File: config.mk
export PLATFORM = ihp-sg13g2
export DESIGN_NAME = xbar_forward_arbiter
export DESIGN_NICKNAME = d
export VERILOG_FILES = /design/src/rtl/xbar_forward_arbiter.sv
export SDC_FILE = /design/constraint.sdc
export NUM_CORES = 1
export LEC_CHECK = 0
export CORE_MARGIN = 20
export CORE_UTILIZATION = 68
export CTS_BUF_LIST = sg13g2_buf_4
export DETAILED_ROUTE_END_ITERATION = 8
export DONT_BUFFER_PORTS = 1
export GPL_TIMING_DRIVEN = 0
export PLACE_DENSITY_LB_ADDON = 0.25
export SLEW_MARGIN = 30
export SYNTH_ARGS = -nofsm -noshare
export SYNTH_HDL_FRONTEND = slang
export SYNTH_SLANG_ARGS = --single-unit
File: constraint.sdc
create_clock -name ACLK -period 3.4 [get_ports ACLK]
set_clock_uncertainty 0.05 [all_clocks]
set_input_delay 1.02 -clock ACLK [delete_from_list [all_inputs] [get_ports ACLK]]
set_output_delay 1.02 -clock ACLK [all_outputs]
set_load 0.005 [all_outputs]
File: src/rtl/xbar_forward_arbiter.sv
// xbar_forward_arbiter: per-slave forward-path arbiter of the crossbar.
// Arbitrates the AR and AW requests that masters have decoded to this slave,
// widens IDs with the master index and drives registered AXI request stages.
// An AW grant locks the W channel to the granted master until its WLAST beat.
// Build option: define XBAR_FWD_FIXED_PRIO_EN for fixed priority (lowest
// master index wins) instead of round-robin on AR and AW.
module xbar_forward_arbiter #(
    parameter int ID_WIDTH          = 4,
    parameter int IDS_WIDTH         = 8,
    parameter int ADDR_WIDTH        = 32,
    parameter int LEN_WIDTH         = 4,
    parameter int SIZE_WIDTH        = 3,
    parameter int DATA_WIDTH        = 32,
    parameter int STRB_WIDTH        = 4,
    parameter int masters           = 2,
    parameter int slaves            = 2,
    parameter int i_am_slave_number = 0,
    localparam int MW = $clog2(masters),
    localparam int SW = $clog2(slaves)
) (
    input  logic                                  ACLK,
    input  logic                                  ARESETn,
    input  logic [masters-1:0]                    mst_ar_empty,
    input  logic [masters-1:0][SW-1:0]            mst_ar_dest,
    input  logic [masters-1:0][ID_WIDTH-1:0]      mst_arid,
    input  logic [masters-1:0][ADDR_WIDTH-1:0]    mst_araddr,
    input  logic [masters-1:0][LEN_WIDTH-1:0]     mst_arlen,
    input  logic [masters-1:0][SIZE_WIDTH-1:0]    mst_arsize,
    input  logic [masters-1:0][1:0]               mst_arburst,
    output logic [masters-1:0]                    ar_accept,
    input  logic [masters-1:0]                    mst_aw_empty,
    input  logic [masters-1:0][SW-1:0]            mst_aw_dest,
    input  logic [masters-1:0][ID_WIDTH-1:0]      mst_awid,
    input  logic [masters-1:0][ADDR_WIDTH-1:0]    mst_awaddr,
    input  logic [masters-1:0][LEN_WIDTH-1:0]     mst_awlen,
    input  logic [masters-1:0][SIZE_WIDTH-1:0]    mst_awsize,
    input  logic [masters-1:0][1:0]               mst_awburst,
    output logic [masters-1:0]                    aw_accept,
    input  logic [masters-1:0]                    mst_w_empty,
    input  logic [masters-1:0][SW-1:0]            mst_w_dest,
    input  logic [masters-1:0][DATA_WIDTH-1:0]    mst_wdata,
    input  logic [masters-1:0][STRB_WIDTH-1:0]    mst_wstrb,
    input  logic [masters-1:0]                    mst_wlast,
    output logic [masters-1:0]                    w_accept,
    output logic [IDS_WIDTH-1:0]                  ARID_S,
    output logic [ADDR_WIDTH-1:0]                 ARADDR_S,
    output logic [LEN_WIDTH-1:0]                  ARLEN_S,
    output logic [SIZE_WIDTH-1:0]                 ARSIZE_S,
    output logic [1:0]                            ARBURST_S,
    output logic                                  ARVALID_S,
    input  logic                                  ARREADY_S,
    output logic [IDS_WIDTH-1:0]                  AWID_S,
    output logic [ADDR_WIDTH-1:0]                 AWADDR_S,
    output logic [LEN_WIDTH-1:0]                  AWLEN_S,
    output logic [SIZE_WIDTH-1:0]                 AWSIZE_S,
    output logic [1:0]                            AWBURST_S,
    output logic                                  AWVALID_S,
    input  logic                                  AWREADY_S,
    output logic [DATA_WIDTH-1:0]                 WDATA_S,
    output logic [STRB_WIDTH-1:0]                 WSTRB_S,
    output logic                                  WLAST_S,
    output logic                                  WVALID_S,
    input  logic                                  WREADY_S
);

    localparam logic [SW-1:0] MY_SLV = SW'(i_am_slave_number);

    // Returns {found, index} of the first requester scanning start, start+1, ...
    function automatic logic [MW:0] rr_pick(input logic [masters-1:0] req, input int start);
        logic [MW:0]   res;
        logic [MW-1:0] idx;
        res = '0;
        for (int k = masters - 1; k >= 0; k--) begin
            idx = MW'((start + k) % masters);
            if (req[idx]) res = {1'b1, idx};
        end
        return res;
    endfunction

    logic                  ar_valid_q, ar_valid_d, aw_valid_q, aw_valid_d, w_valid_q, w_valid_d;
    logic [IDS_WIDTH-1:0]  ar_id_q, ar_id_d, aw_id_q, aw_id_d;
    logic [ADDR_WIDTH-1:0] ar_addr_q, ar_addr_d, aw_addr_q, aw_addr_d;
    logic [LEN_WIDTH-1:0]  ar_len_q, ar_len_d, aw_len_q, aw_len_d;
    logic [SIZE_WIDTH-1:0] ar_size_q, ar_size_d, aw_size_q, aw_size_d;
    logic [1:0]            ar_burst_q, ar_burst_d, aw_burst_q, aw_burst_d;
    logic [DATA_WIDTH-1:0] w_data_q, w_data_d;
    logic [STRB_WIDTH-1:0] w_strb_q, w_strb_d;
    logic                  w_last_q, w_last_d, w_lock_q, w_lock_d;
    logic [MW-1:0]         w_owner_q, w_owner_d;
    logic [MW-1:0]         rr_ar_q, rr_ar_d, rr_aw_q, rr_aw_d;
    logic [masters-1:0]    req_ar, req_aw;
    logic [MW:0]           ar_pick, aw_pick;
    logic [MW-1:0]         ar_idx, aw_idx;
    logic                  ar_grant, aw_grant, req_w, w_go;
    int                    ar_start, aw_start;

    // Arbitration, accept strobes and next state of all output stages
    always_comb begin
        for (int m = 0; m < masters; m++) begin
            req_ar[m] = ~mst_ar_empty[m] & (mst_ar_dest[m] == MY_SLV);
            req_aw[m] = ~mst_aw_empty[m] & (mst_aw_dest[m] == MY_SLV);
        end
`ifdef XBAR_FWD_FIXED_PRIO_EN
        ar_start = 0;
        aw_start = 0;
`else
        ar_start = int'(rr_ar_q);
        aw_start = int'(rr_aw_q);
`endif
        ar_pick  = rr_pick(req_ar, ar_start);
        aw_pick  = rr_pick(req_aw, aw_start);
        ar_idx   = ar_pick[MW-1:0];
        aw_idx   = aw_pick[MW-1:0];
        ar_grant = ARESETn & ar_pick[MW] & (~ar_valid_q | ARREADY_S);
        aw_grant = ARESETn & aw_pick[MW] & (~aw_valid_q | AWREADY_S) & ~w_lock_q;
        req_w    = w_lock_q & ~mst_w_empty[w_owner_q] & (mst_w_dest[w_owner_q] == MY_SLV);
        w_go     = ARESETn & req_w & (~w_valid_q | WREADY_S);

        ar_accept = '0;
        aw_accept = '0;
        w_accept  = '0;
        if (ar_grant) ar_accept[ar_idx] = 1'b1;
        if (aw_grant) aw_accept[aw_idx] = 1'b1;
        if (w_go)     w_accept[w_owner_q] = 1'b1;

        ar_valid_d = ar_valid_q;
        ar_id_d    = ar_id_q;
        ar_addr_d  = ar_addr_q;
        ar_len_d   = ar_len_q;
        ar_size_d  = ar_size_q;
        ar_burst_d = ar_burst_q;
        rr_ar_d    = rr_ar_q;
        if (ar_grant) begin
            ar_valid_d = 1'b1;
            ar_id_d    = IDS_WIDTH'({ar_idx, mst_arid[ar_idx]});
            ar_addr_d  = mst_araddr[ar_idx];
            ar_len_d   = mst_arlen[ar_idx];
            ar_size_d  = mst_arsize[ar_idx];
            ar_burst_d = mst_arburst[ar_idx];
            rr_ar_d    = MW'((int'(ar_idx) + 1) % masters);
        end else if (~ar_valid_q | ARREADY_S) begin
            ar_valid_d = 1'b0;
        end

        aw_valid_d = aw_valid_q;
        aw_id_d    = aw_id_q;
        aw_addr_d  = aw_addr_q;
        aw_len_d   = aw_len_q;
        aw_size_d  = aw_size_q;
        aw_burst_d = aw_burst_q;
        rr_aw_d    = rr_aw_q;
        w_lock_d   = w_lock_q;
        w_owner_d  = w_owner_q;
        if (aw_grant) begin
            aw_valid_d = 1'b1;
            aw_id_d    = IDS_WIDTH'({aw_idx, mst_awid[aw_idx]});
            aw_addr_d  = mst_awaddr[aw_idx];
            aw_len_d   = mst_awlen[aw_idx];
            aw_size_d  = mst_awsize[aw_idx];
            aw_burst_d = mst_awburst[aw_idx];
            rr_aw_d    = MW'((int'(aw_idx) + 1) % masters);
            w_lock_d   = 1'b1;
            w_owner_d  = aw_idx;
        end else if (~aw_valid_q | AWREADY_S) begin
            aw_valid_d = 1'b0;
        end

        w_valid_d = w_valid_q;
        w_data_d  = w_data_q;
        w_strb_d  = w_strb_q;
        w_last_d  = w_last_q;
        if (w_go) begin
            w_valid_d = 1'b1;
            w_data_d  = mst_wdata[w_owner_q];
            w_strb_d  = mst_wstrb[w_owner_q];
            w_last_d  = mst_wlast[w_owner_q];
            if (mst_wlast[w_owner_q]) w_lock_d = 1'b0;
        end else if (~w_valid_q | WREADY_S) begin
            w_valid_d = 1'b0;
        end
    end

    // State registers with synchronous active-low reset
    always_ff @(posedge ACLK) begin
        if (!ARESETn) begin
            ar_valid_q <= 1'b0; ar_id_q <= '0; ar_addr_q <= '0;
            ar_len_q   <= '0;   ar_size_q <= '0; ar_burst_q <= '0;
            aw_valid_q <= 1'b0; aw_id_q <= '0; aw_addr_q <= '0;
            aw_len_q   <= '0;   aw_size_q <= '0; aw_burst_q <= '0;
            w_valid_q  <= 1'b0; w_data_q <= '0; w_strb_q <= '0; w_last_q <= 1'b0;
            w_lock_q   <= 1'b0; w_owner_q <= '0;
        end else begin
            ar_valid_q <= ar_valid_d; ar_id_q <= ar_id_d; ar_addr_q <= ar_addr_d;
            ar_len_q   <= ar_len_d;   ar_size_q <= ar_size_d; ar_burst_q <= ar_burst_d;
            aw_valid_q <= aw_valid_d; aw_id_q <= aw_id_d; aw_addr_q <= aw_addr_d;
            aw_len_q   <= aw_len_d;   aw_size_q <= aw_size_d; aw_burst_q <= aw_burst_d;
            w_valid_q  <= w_valid_d;  w_data_q <= w_data_d; w_strb_q <= w_strb_d; w_last_q <= w_last_d;
            w_lock_q   <= w_lock_d;   w_owner_q <= w_owner_d;
        end
    end

`ifdef XBAR_FWD_FIXED_PRIO_EN
    assign rr_ar_q = '0;
    assign rr_aw_q = '0;
`else
    // Round-robin pointers
    always_ff @(posedge ACLK) begin
        if (!ARESETn) begin
            rr_ar_q <= '0;
            rr_aw_q <= '0;
        end else begin
            rr_ar_q <= rr_ar_d;
            rr_aw_q <= rr_aw_d;
        end
    end
`endif

    assign ARVALID_S = ar_valid_q;
    assign ARID_S    = ar_id_q;
    assign ARADDR_S  = ar_addr_q;
    assign ARLEN_S   = ar_len_q;
    assign ARSIZE_S  = ar_size_q;
    assign ARBURST_S = ar_burst_q;
    assign AWVALID_S = aw_valid_q;
    assign AWID_S    = aw_id_q;
    assign AWADDR_S  = aw_addr_q;
    assign AWLEN_S   = aw_len_q;
    assign AWSIZE_S  = aw_size_q;
    assign AWBURST_S = aw_burst_q;
    assign WVALID_S  = w_valid_q;
    assign WDATA_S   = w_data_q;
    assign WSTRB_S   = w_strb_q;
    assign WLAST_S   = w_last_q;

endmodule

---- After elaboration in Yosys (flattened, before gate mapping) ----
Cells that the tools add are included.
word-level totals
  register bits after elaboration ......... 136
  word-level logic and storage cells ...... 130
  output and inout bits ................... 144
cells by class
  bitwise gates (word level) .............. 30
  add/subtract/negate cells ............... 4
  reductions and logical operators ........ 6
  order comparisons ....................... 10
  multiplexer cells ....................... 60
operators with widths
  operator                                                                      number
  32-bit 2-to-1 mux                                                             6
  4-bit 2-to-1 mux                                                              10
  1-bit 2-to-1 mux                                                              26
  2-bit 2-to-1 mux                                                              11
  1-bit by 2-bit less-than comparator with 1-bit output, second input constant  7
  1-bit NOT                                                                     14
  1-bit AND                                                                     13
  3-bit 2-to-1 mux                                                              4
  2-bit nonzero test                                                            3
  1-bit adder, second input constant                                            4
  1-bit demux with 1-bit select                                                 3
  1-bit greater-or-equal comparator, second input constant                      3
  1-bit logical AND                                                             3
  1-bit OR                                                                      3

---- Depth between registers and ports, before layout ----
Gate-level depths: netlist (run 1).
  depth in word-level cells ............... 12
  depth in mapped cells ................... 8
  depth with buffers taken out ............ 5

---- Worst setup path after synthesis (run 1) ----
OpenSTA, ideal clock, no wires.
  kind .................................... input port to output port
  start ................................... input port ARESETn
  end ..................................... output port ar_accept[0]
  arrival ................................. 1652 ps
  cell stages on the path ................. 6
  path buffers ............................ 3
  path slack .............................. 678 ps
  cell sequence ........................... buf_16 inv_2 nor4_1 buf_2 buf_4 and2_1
between the ends
  cells in the longest elaborated chain, start to end .. 3
ends and longest elaborated chain
  element                 line  source
  start: declaration      22    input logic ARESETn,
  1-bit AND (2 in a row)  114   ar_grant = ARESETn & ar_pick[MW] & (~ar_valid_q | ARREADY_S);
  2-bit 2-to-1 mux        122   if (ar_grant) ar_accept[ar_idx] = 1'b1;
  end: declaration        30    output logic [masters-1:0] ar_accept,
Every way passes these cells.

---- Worst setup path in the final report (run 1) ----
Ends and elaborated chain as after synthesis.

==> flow_metrics.py, run 1 <==
metrics = {
    "cts": {
        "cts_setup_buffers": 0,
        "cts_tree": "built",
        "cts_max_path_buffers": 3,
        "cts_resized": 0,
        "htree_levels": 5,
        "clock_latency_ns": 0.37,
        "cts.clk_slew.worst_paths_ns": 0.04,
        "cts_hold_buf": 0,
        "cts_buffers": 49,
        "cts-root-buf": "buf_4",
        "clock-sinks": 135,
    },
    "yosys": {
        "synth_seq_cells": 135,
        "ys_warn_count": 1,
        "synth_cell_type_count": 32,
        "avgSynthCellArea_um2": 15.89,
        "synth.cell_area_um2": 13080,
        "synthFlopType": "dfrbpq_1",
        "seq_area_frac_synth_pct": 50.57,
        "synthSimpleGateAreaFrac_pct": 10.78,
        "synthCells": 823,
        "synth_comb_area_leader": "compound AO/OA/AOI/OAI gates",
        "synthTopCellsByArea": "dfrbpq_1, o21ai_1, a22oi_1",
        "muxShareOfSynthArea_pct": 5.134,
        "synth_top_area_share_pct": 50.57,
        "synth_xor_area_share_pct": 0,
        "synth_area_leader_cell": "dfrbpq_1",
        "synth_compound_area_share_pct": 20.34,
    },
    "grt": {
        "grt_max_degree": 17,
        "grt_first_pass_wirelength_um": 50610,
        "grt_usage_pct": 14.56,
        "antenna_found_initial": 0,
        "grt-ovfl-total": 0,
        "grt_pass1_vias": 6367,
    },
    "final_layout": {
        "final_cell_mix": "inv_1, dfrbpq_1, tiehi, o21ai_1, buf_1",
        "antennaDiodeCount": 0,
        "layout_commonest_cell": "inv_1",
        "syn2layout_area_growth_pct": 17.27,
        "drive_gt1_share_pct": 8.464,
        "fillCellCount": 710,
        "design_area_um2": 15340,
        "utilization_pct": 83.87,
        "layout.nets": 1353,
    },
    "worst_setup_path": {
        "critPathLaunchType": "input port",
        "cp.arrival_ns": 2.20,
        "ff2ff_setup_slack_ns": 1.69,
        "slowest_stage": "nor4_1",
        "timing.rr.start": "w_lock_q",
        "path_cells": "buf_16 -> inv_2 -> nor4_1 -> buf_2 -> buf_1 -> buf_4 -> buf_1 -> and2_1",
        "path_buf_inv": 6,
        "crit_top_cell": "buf_1",
        "criticalPathCategory": "in -> out",
        "r2r_end": "AWSIZE_S[0]",
        "reg2reg_depth": 8,
        "critical-path-max-stage-delay_ns": 0.21,
        "worstPathRequired_ns": 2.33,
        "crit_family": "buffers and inverters",
        "critPathMaxFanout": 8,
        "crit_path_end_kind": "output port",
    },
    "power": {
        "power.density_nw_per_um2": 233.4,
        "leakagePower_uw": 0.2760,
        "ir_worst_vdd_mv": 2.809,
    },
    "placed_design": {
        "place_congestion": 0.6391,
        "port_buffers": 0,
        "dpl.hpwl_um": 29720,
        "place_area_um2": 14590,
        "place_ws_ns": 0.1904,
    },
    "routing": {
        "drt_iter0_drc": 515,
        "via_per_inst": 5.975,
        "wl_per_cell_um": 33.08,
        "drc": 0,
        "drt_first_pass_iters": 5,
        "drt-total-wl_um": 35960,
        "postRouteAntennaNets": 0,
        "vias": 6495,
    },
    "worst_hold_path": {
        "hp-class": "reg -> reg",
        "hold_path_end": "ARADDR_S[20]",
        "holdPathStages": 2,
        "hp-start": "ARADDR_S[20]",
    },
    "timing": {
        "rsz0062_at_grt": "false",
        "fmax_ghz": 0.3057,
        "hold_violations": 0,
        "slew_headroom_pct": 85.14,
        "fin_crit_sh_pct": 96.21,
        "maxSlewViolCount": 0,
        "whs_ns": 0.2643,
        "fin_crit_ns": 3.271,
        "drv_fanout": 1,
        "setup_viol": 0,
        "tns_ns": 0,
        "setup_slack_ns": 0.1289,
        "worstMarginPinSlew_ns": 0.3726,
    },
    "die": {
        "rows": 35,
        "boundaryPins": 415,
        "core_um2": 18290,
        "taps": 0,
        "start_util_pct": 71.52,
        "die_w_um": 178.7,
        "die_h_um": 178.7,
        "die-area_um2": 31930,
    },
    "outcome": {
        "failed_checks": "fanout limit",
        "status": "finished with violations",
    },
    "flow_run": {
        "drv_cap": 0,
    },
}
==> sequential cells by signal, summed over array words and instances, names as in the netlist, 2 cells and up <==
signal / cells
ARSIZE_S: 3
AWLEN_S: 4
WDATA_S: 32
ARADDR_S: 32
AWSIZE_S: 3
ARBURST_S: 2
ARID_S: 5
ARLEN_S: 4
AWADDR_S: 32
WSTRB_S: 4
AWBURST_S: 2
AWID_S: 4
==> report_power, final <==
| group | switching, µW | internal, µW |
|---|---|---|
| Combinational | 174 | 118 |
| Clock | 433 | 531 |
| Sequential | 56.4 | 2270 |
| Total | 663 | 2920 |
==> per-layer routing <==
metal   global-route usage (%)  vias up  routed length [µm]
Metal5                       0        -                   0
Metal4                  0.1998        0                1676
Metal3                   22.92      249               16290
Metal2                   36.67     2958               17990
Metal1                       -     3288                   -
==> synth_stat cells (all sizes together) (3+ instances only) <==
cell type and number:
nor2b 4, nor2 8, dfrbpq 135, inv 143, nand2 39, mux2 37, a22oi 90, a21oi 49
buf 79, and2 48, nand4 37, nand2b 5, nor3 4, o21ai 132, or2 3
==> cell type report <==
type                       instances  area [µm²]  share of cell area [%]
tie                              141        1023                   6.671
sequential                       135        6613                   43.12
multi-input combinational        464        4745                   30.93
clock inverter                     7       38.10                  0.2484
buffer                            79       925.3                   6.033
timing repair buffer              69       500.8                   3.265
clock buffer                      49       711.2                   4.637
inverter                         143       782.0                   5.098
==> worst max-delay path by stage <==
stage / endpoint / slack, ns / from / depth (start not counted)
floorplan: ar_accept[0] / 0.68 / ARESETn / 6
global placement: ar_accept[0] / 0.51 / ARESETn / 6
detailed placement: ar_accept[0] / 0.19 / ARESETn / 8
CTS: ar_accept[0] / 0.15 / ARESETn / 8
global route: ar_accept[0] / 0.06 / ARESETn / 8
finish: ar_accept[0] / 0.13 / ARESETn / 8
==> tightest hold or removal path: stages (launching register included) <==
cell and delay [ns]:
dfrbpq_1 0.19, inv_1 0.04, o21ai_1 0.05
==> kinds of logic (layout without fill, tap and decap cells) <==
| family | count (synthesis) | count (layout) |
|---|---|---|
| and+or+nand+nor | 153 | 153 |
| DFF | 135 | 135 |
| other | 2 | 141 |
| AOI/OAI and AO/OA | 274 | 274 |
| muxes | 37 | 37 |
| buffers and inverters | 222 | 347 |
==> through the flow <==
step | total power [µW] | instances
floorplan | 2531 | 962
detailed placement | 2629 | 1031
global placement | 2599 | 962
CTS | 3569 | 1087
global route | 3697 | 1087
finish | 3581 | 1087
(Power assumes the default switching activity.)
==> run 2: changes to the inputs <==
CELL_PAD_IN_SITES_DETAIL_PLACEMENT = 1   (was default)
CELL_PAD_IN_SITES_GLOBAL_PLACEMENT = 2   (was default)
CORE_UTILIZATION = 41   (was 68)
CTS_CLUSTER_DIAMETER = 30   (was default)
REMOVE_ABC_BUFFERS = 1   (was default)
==> run 2 against run 1 <==
- the run still ends with fanout limit unresolved
- sequential share of layout area grew 2.1 points
- setup slack better by 0.25 ns
- non-clock buffer count down 49
- largest cell class unchanged
- critical endpoint is now w_accept[1]
- clock-buffer cell count unchanged
==> flow_metrics.py, run 2 (synthesis results as in run 1) <==
metrics = {
    "power": {
        "ir_worst_vdd_mv": 2.158,
        "p_seq_share_pct": 65.7,
        "internal-power_uw": 2886,
        "clkPwrFrac_pct": 27.2,
        "leakagePower_uw": 0.9711,
        "switching_share_pct": 18.41,
        "p_sw_uw": 651.6,
        "power.density_nw_per_um2": 241.9,
        "p_comb_share_pct": 7.1,
    },
    "grt": {
        "antenna_found_initial": 0,
        "grt_first_pass_wirelength_um": 55280,
        "grt_usage_pct": 10.48,
        "grt_pass1_vias": 6609,
        "grt_max_degree": 81,
        "grt-ovfl-total": 0,
    },
    "routing": {
        "drt_iter0_drc": 318,
        "drt_first_pass_iters": 4,
        "vias": 6402,
        "postRouteAntennaNets": 0,
        "via_per_inst": 6.168,
        "drt-total-wl_um": 38840,
        "drc": 0,
        "wl_per_cell_um": 37.42,
    },
    "cts": {
        "cts_max_path_buffers": 3,
        "cts_tree": "built",
        "clock_latency_ns": 0.39,
        "cts_buffers": 49,
        "cts.clk_slew.worst_paths_ns": 0.04,
        "cts-root-buf": "buf_4",
        "cts_hold_buf": 0,
        "cts_resized": 0,
        "cts_setup_buffers": 0,
        "clock-sinks": 135,
        "htree_levels": 5,
    },
    "worst_setup_path": {
        "path_cells": "inv_2 -> nor3_2 -> buf_1 -> buf_1 -> buf_1 -> and3_1",
        "critical-path-max-stage-delay_ns": 0.23,
        "crit_top_cell": "buf_1",
        "crit_path_end_kind": "output port",
        "critPathLaunchType": "input port",
        "worstPathRequired_ns": 2.33,
        "slowest_stage": "buf_1",
        "cp.arrival_ns": 1.95,
        "criticalPathCategory": "in -> out",
        "critPathMaxFanout": 80,
    },
    "die": {
        "rows": 46,
        "boundaryPins": 415,
        "die-area_um2": 47790,
        "taps": 0,
        "core_um2": 30960,
        "die_w_um": 218.6,
        "die_h_um": 218.6,
        "start_util_pct": 42.24,
    },
    "timing": {
        "rsz0062_at_grt": "false",
        "fmax_ghz": 0.3308,
        "setup_slack_ns": 0.3771,
        "fin_crit_sh_pct": 88.91,
        "maxSlewViolCount": 0,
        "fin_crit_ns": 3.023,
        "drv_fanout": 1,
        "whs_ns": 0.2652,
        "hold_violations": 0,
        "setup_viol": 0,
        "slew_headroom_pct": 84.87,
        "worstMarginPinSlew_ns": 0.3794,
    },
    "final_layout": {
        "drive_gt1_share_pct": 5.395,
        "layout.nets": 1304,
        "antennaDiodeCount": 0,
        "final_cell_mix": "inv_1, dfrbpq_1, tiehi, o21ai_1, buf_1",
        "syn2layout_area_growth_pct": 11.86,
        "layout_commonest_cell": "inv_1",
    },
    "placed_design": {
        "place_congestion": 0.6448,
        "place_ws_ns": 0.3499,
        "dpl.hpwl_um": 32270,
        "port_buffers": 0,
    },
    "outcome": {
        "status": "finished with violations",
        "failed_checks": "fanout limit",
    },
    "flow_run": {
        "drv_cap": 0,
    },
    "worst_hold_path": {
        "hp-class": "reg -> reg",
    },
}
-- run 2: cell types whose count changed in the layout (fill, tap and decap cells not counted), sizes merged --
cell / delta
buf: -49
-- run 2: stage by stage --
stage,area (µm²),util [%],setup TNS [ns],instances,total power [µW]
after floorplan,13160,-,-13.37,883,2490
after global placement,13160,42.51,-78.91,883,2567
after detailed placement,13880,44.83,0,982,2598
after CTS,14630,47.25,0,1038,3554
after global routing,14630,47.25,0,1038,3673
final,14630,47.25,0,1038,3539
-- run 2: area by class of cell --
cell class	count	area [µm²]
clock buffer	49	711.2
clock inverter	7	38.10
fill	2231	16330
inverter	143	782.0
multi-input combinational	464	4745
sequential	135	6613
tie	141	1023
timing repair buffer	99	718.5
-- run 2: critical path, delay by kind of cell --
| kind | cells | cell delay, ns |
|---|---|---|
| buf+inv | 4 | 0.64 |
| simple gates | 2 | 0.28 |
-- run 2: worst paths after layout --
path / from / to / slack, ns / cells past startpoint
max reg2reg: w_owner_q / WSTRB_S[2] / 0.97 / 13
min reg2reg: WSTRB_S[0] / WSTRB_S[0] / 0.27 / 2
max: ARESETn / w_accept[1] / 0.38 / 6
min: WSTRB_S[0] / WSTRB_S[0] / 0.27 / 2
-- run 2: power by group through the flow --
stage	clock network, µW	registers [µW]	logic [µW]
final	962	2330	251
after global routing	1060	2330	284
after CTS	978	2330	247
after detailed placement	0	2350	244
after global placement	0	2360	206
after floorplan	0	2330	165
-- run 2: per-layer routing --
layer	vias to the layer above	wire length, µm	global-route usage (%)
Metal1	3186	-	-
Metal2	3063	19560	25.59
Metal3	153	18190	17.16
Metal4	0	1095	0.06446
Metal5	-	0	0
==> run 3: changes to the inputs <==
CTS_CLUSTER_DIAMETER = default   (was 30)
RECOVER_POWER = 25   (was default)
clock period = 3.85 ns   (was 3.4 ns; I/O delays follow)
==> run 3 against run 2 <==
- the run still ends with fanout limit unresolved
- largest cell class unchanged
- non-clock buffer count is the same
- power decreased by 12%
- global-route usage is the same
- register-to-register slack improved by 0.45 ns
- wire length about the same
- sequential power is 12% lower
- cell area hardly changed
- sequential share of layout area about the same
- die area unchanged
- core utilization hardly changed
- clock-buffer cell count is the same
- clock power decreased by 12%
==> flow_metrics.py, run 3 (synthesis results as in run 1) <==
metrics = {
    "die": {
        "core_um2": 30960,
        "start_util_pct": 42.24,
        "die_h_um": 218.6,
        "boundaryPins": 415,
        "rows": 46,
        "taps": 0,
        "die_w_um": 218.6,
        "die-area_um2": 47790,
    },
    "worst_hold_path": {
        "hold_path_end": "WSTRB_S[0]",
        "hp-start": "WSTRB_S[0]",
        "hp-class": "reg -> reg",
        "holdPathStages": 2,
    },
    "routing": {
        "wirelength_metal2_um": 19500,
        "wl_per_cell_um": 37.40,
        "drt_first_pass_iters": 4,
        "drt_iter0_drc": 324,
        "vias": 6379,
        "drt-total-wl_um": 38830,
        "routed-wl-metal4_um": 1141,
        "top_layer": "Metal5",
        "postRouteAntennaNets": 0,
        "drc": 0,
        "wl_metal3_um": 18180,
        "via_per_inst": 6.145,
    },
    "cts": {
        "clock-sinks": 135,
        "cts-root-buf": "buf_4",
        "cts_tree": "built",
        "clock_latency_ns": 0.39,
        "cts_max_path_buffers": 3,
        "cts_hold_buf": 0,
        "htree_levels": 5,
        "cts_resized": 0,
        "cts_setup_buffers": 0,
        "cts_buffers": 49,
        "cts.clk_slew.worst_paths_ns": 0.04,
    },
    "worst_setup_path": {
        "timing.rr.start": "w_owner_q",
        "cp.arrival_ns": 2.09,
        "r2r_end": "WSTRB_S[2]",
        "worstPathRequired_ns": 2.64,
        "reg2reg_depth": 13,
        "ff2ff_setup_slack_ns": 1.42,
        "critPathLaunchType": "input port",
        "crit_path_end_kind": "output port",
        "critPathMaxFanout": 80,
        "criticalPathCategory": "in -> out",
    },
    "power": {
        "ir_worst_vdd_mv": 1.951,
        "power_uw": 3125,
        "leakagePower_uw": 0.9718,
        "power.density_nw_per_um2": 213.7,
    },
    "timing": {
        "rsz0062_at_grt": "false",
        "worstMarginPinSlew_ns": 0.3929,
        "hold_violations": 0,
        "drv_fanout": 1,
        "setup_viol": 0,
        "tns_ns": 0,
        "fin_crit_ns": 3.291,
        "maxSlewViolCount": 0,
        "fin_crit_sh_pct": 85.48,
        "slew_headroom_pct": 84.33,
        "fmax_ghz": 0.3038,
    },
    "final_layout": {
        "seq_area_um2": 6613,
        "layout.nets": 1304,
        "multi_input_area_um2": 4734,
        "utilization_pct": 47.22,
        "syn2layout_area_growth_pct": 11.78,
        "drive_gt1_share_pct": 5.299,
        "fillCellCount": 2231,
        "antennaDiodeCount": 0,
        "layout_commonest_cell": "inv_1",
        "final_cell_mix": "inv_1, dfrbpq_1, tiehi, o21ai_1, buf_1",
    },
    "grt": {
        "grt_first_pass_wirelength_um": 55280,
        "antenna_found_initial": 0,
        "grt-ovfl-total": 0,
        "grt_max_degree": 81,
        "grt_pass1_vias": 6609,
        "grt_usage_pct": 10.48,
    },
    "placed_design": {
        "port_buffers": 0,
        "place_congestion": 0.6448,
        "dpl.hpwl_um": 32270,
    },
    "outcome": {
        "status": "finished with violations",
        "failed_checks": "fanout limit",
    },
    "flow_run": {
        "drv_cap": 0,
    },
}
[run 3: cell count changes in the layout (fill, tap and decap cells not counted)]
cell	previous run	this run
nor4_1	1	2
nor4_2	1	0
[run 3: worst max-delay path, cell delays in order]
cell,delay [ns]
inv_2,0.08
nor3_2,0.10
buf_1,0.14
buf_1,0.19
buf_1,0.22
and3_1,0.18
[run 3: layout make-up]
cell class              count  share of cell area [%]
flip-flops and latches    135                   45.23
multi-input cells         464                   32.38
tie cells                 141                   6.999
inverters                 143                   5.349
repair buffers             99                   4.914
clock buffers              49                   4.865
clock inverters             7                  0.2606
[run 3: worst max-delay path by stage]
stage	startpoint	endpoint	slack (ns)
2_1_floorplan	ARESETn	ar_accept[0]	-0.67
3_3_place_gp	ARESETn	ar_accept[0]	-2.02
3_5_place_dp	ARESETn	w_accept[1]	0.53
4_1_cts	ARESETn	w_accept[1]	0.51
5_1_grt	ARESETn	w_accept[1]	0.40
6_report	ARESETn	w_accept[1]	0.56
[run 3: power by group]
group / switching (µW) / internal, µW / total (µW)
clock: 380 / 469 / 850
combinational: 145 / 76.3 / 221
sequential: 50.4 / 2000 / 2050
[run 3: metrics by stage]
step,area (µm²),hold slack [ns],worst slack [ns],cells
3_3_place_gp,13160,0.2610,-2.024,883
4_1_cts,14630,0.2746,0.5118,1038
5_1_grt,14620,0.2962,0.3978,1038
6_report,14620,0.2652,0.5588,1038
3_5_place_dp,13880,0.2617,0.5299,982
2_1_floorplan,13160,0.2285,-0.6718,883
[run 3: layer usage]
layer   vias to the layer above  global-route usage (%)
Metal4                        2                 0.06446
Metal3                      176                   17.16
Metal5                        -                       0
Metal2                     3018                   25.59
Metal1                     3183                       -
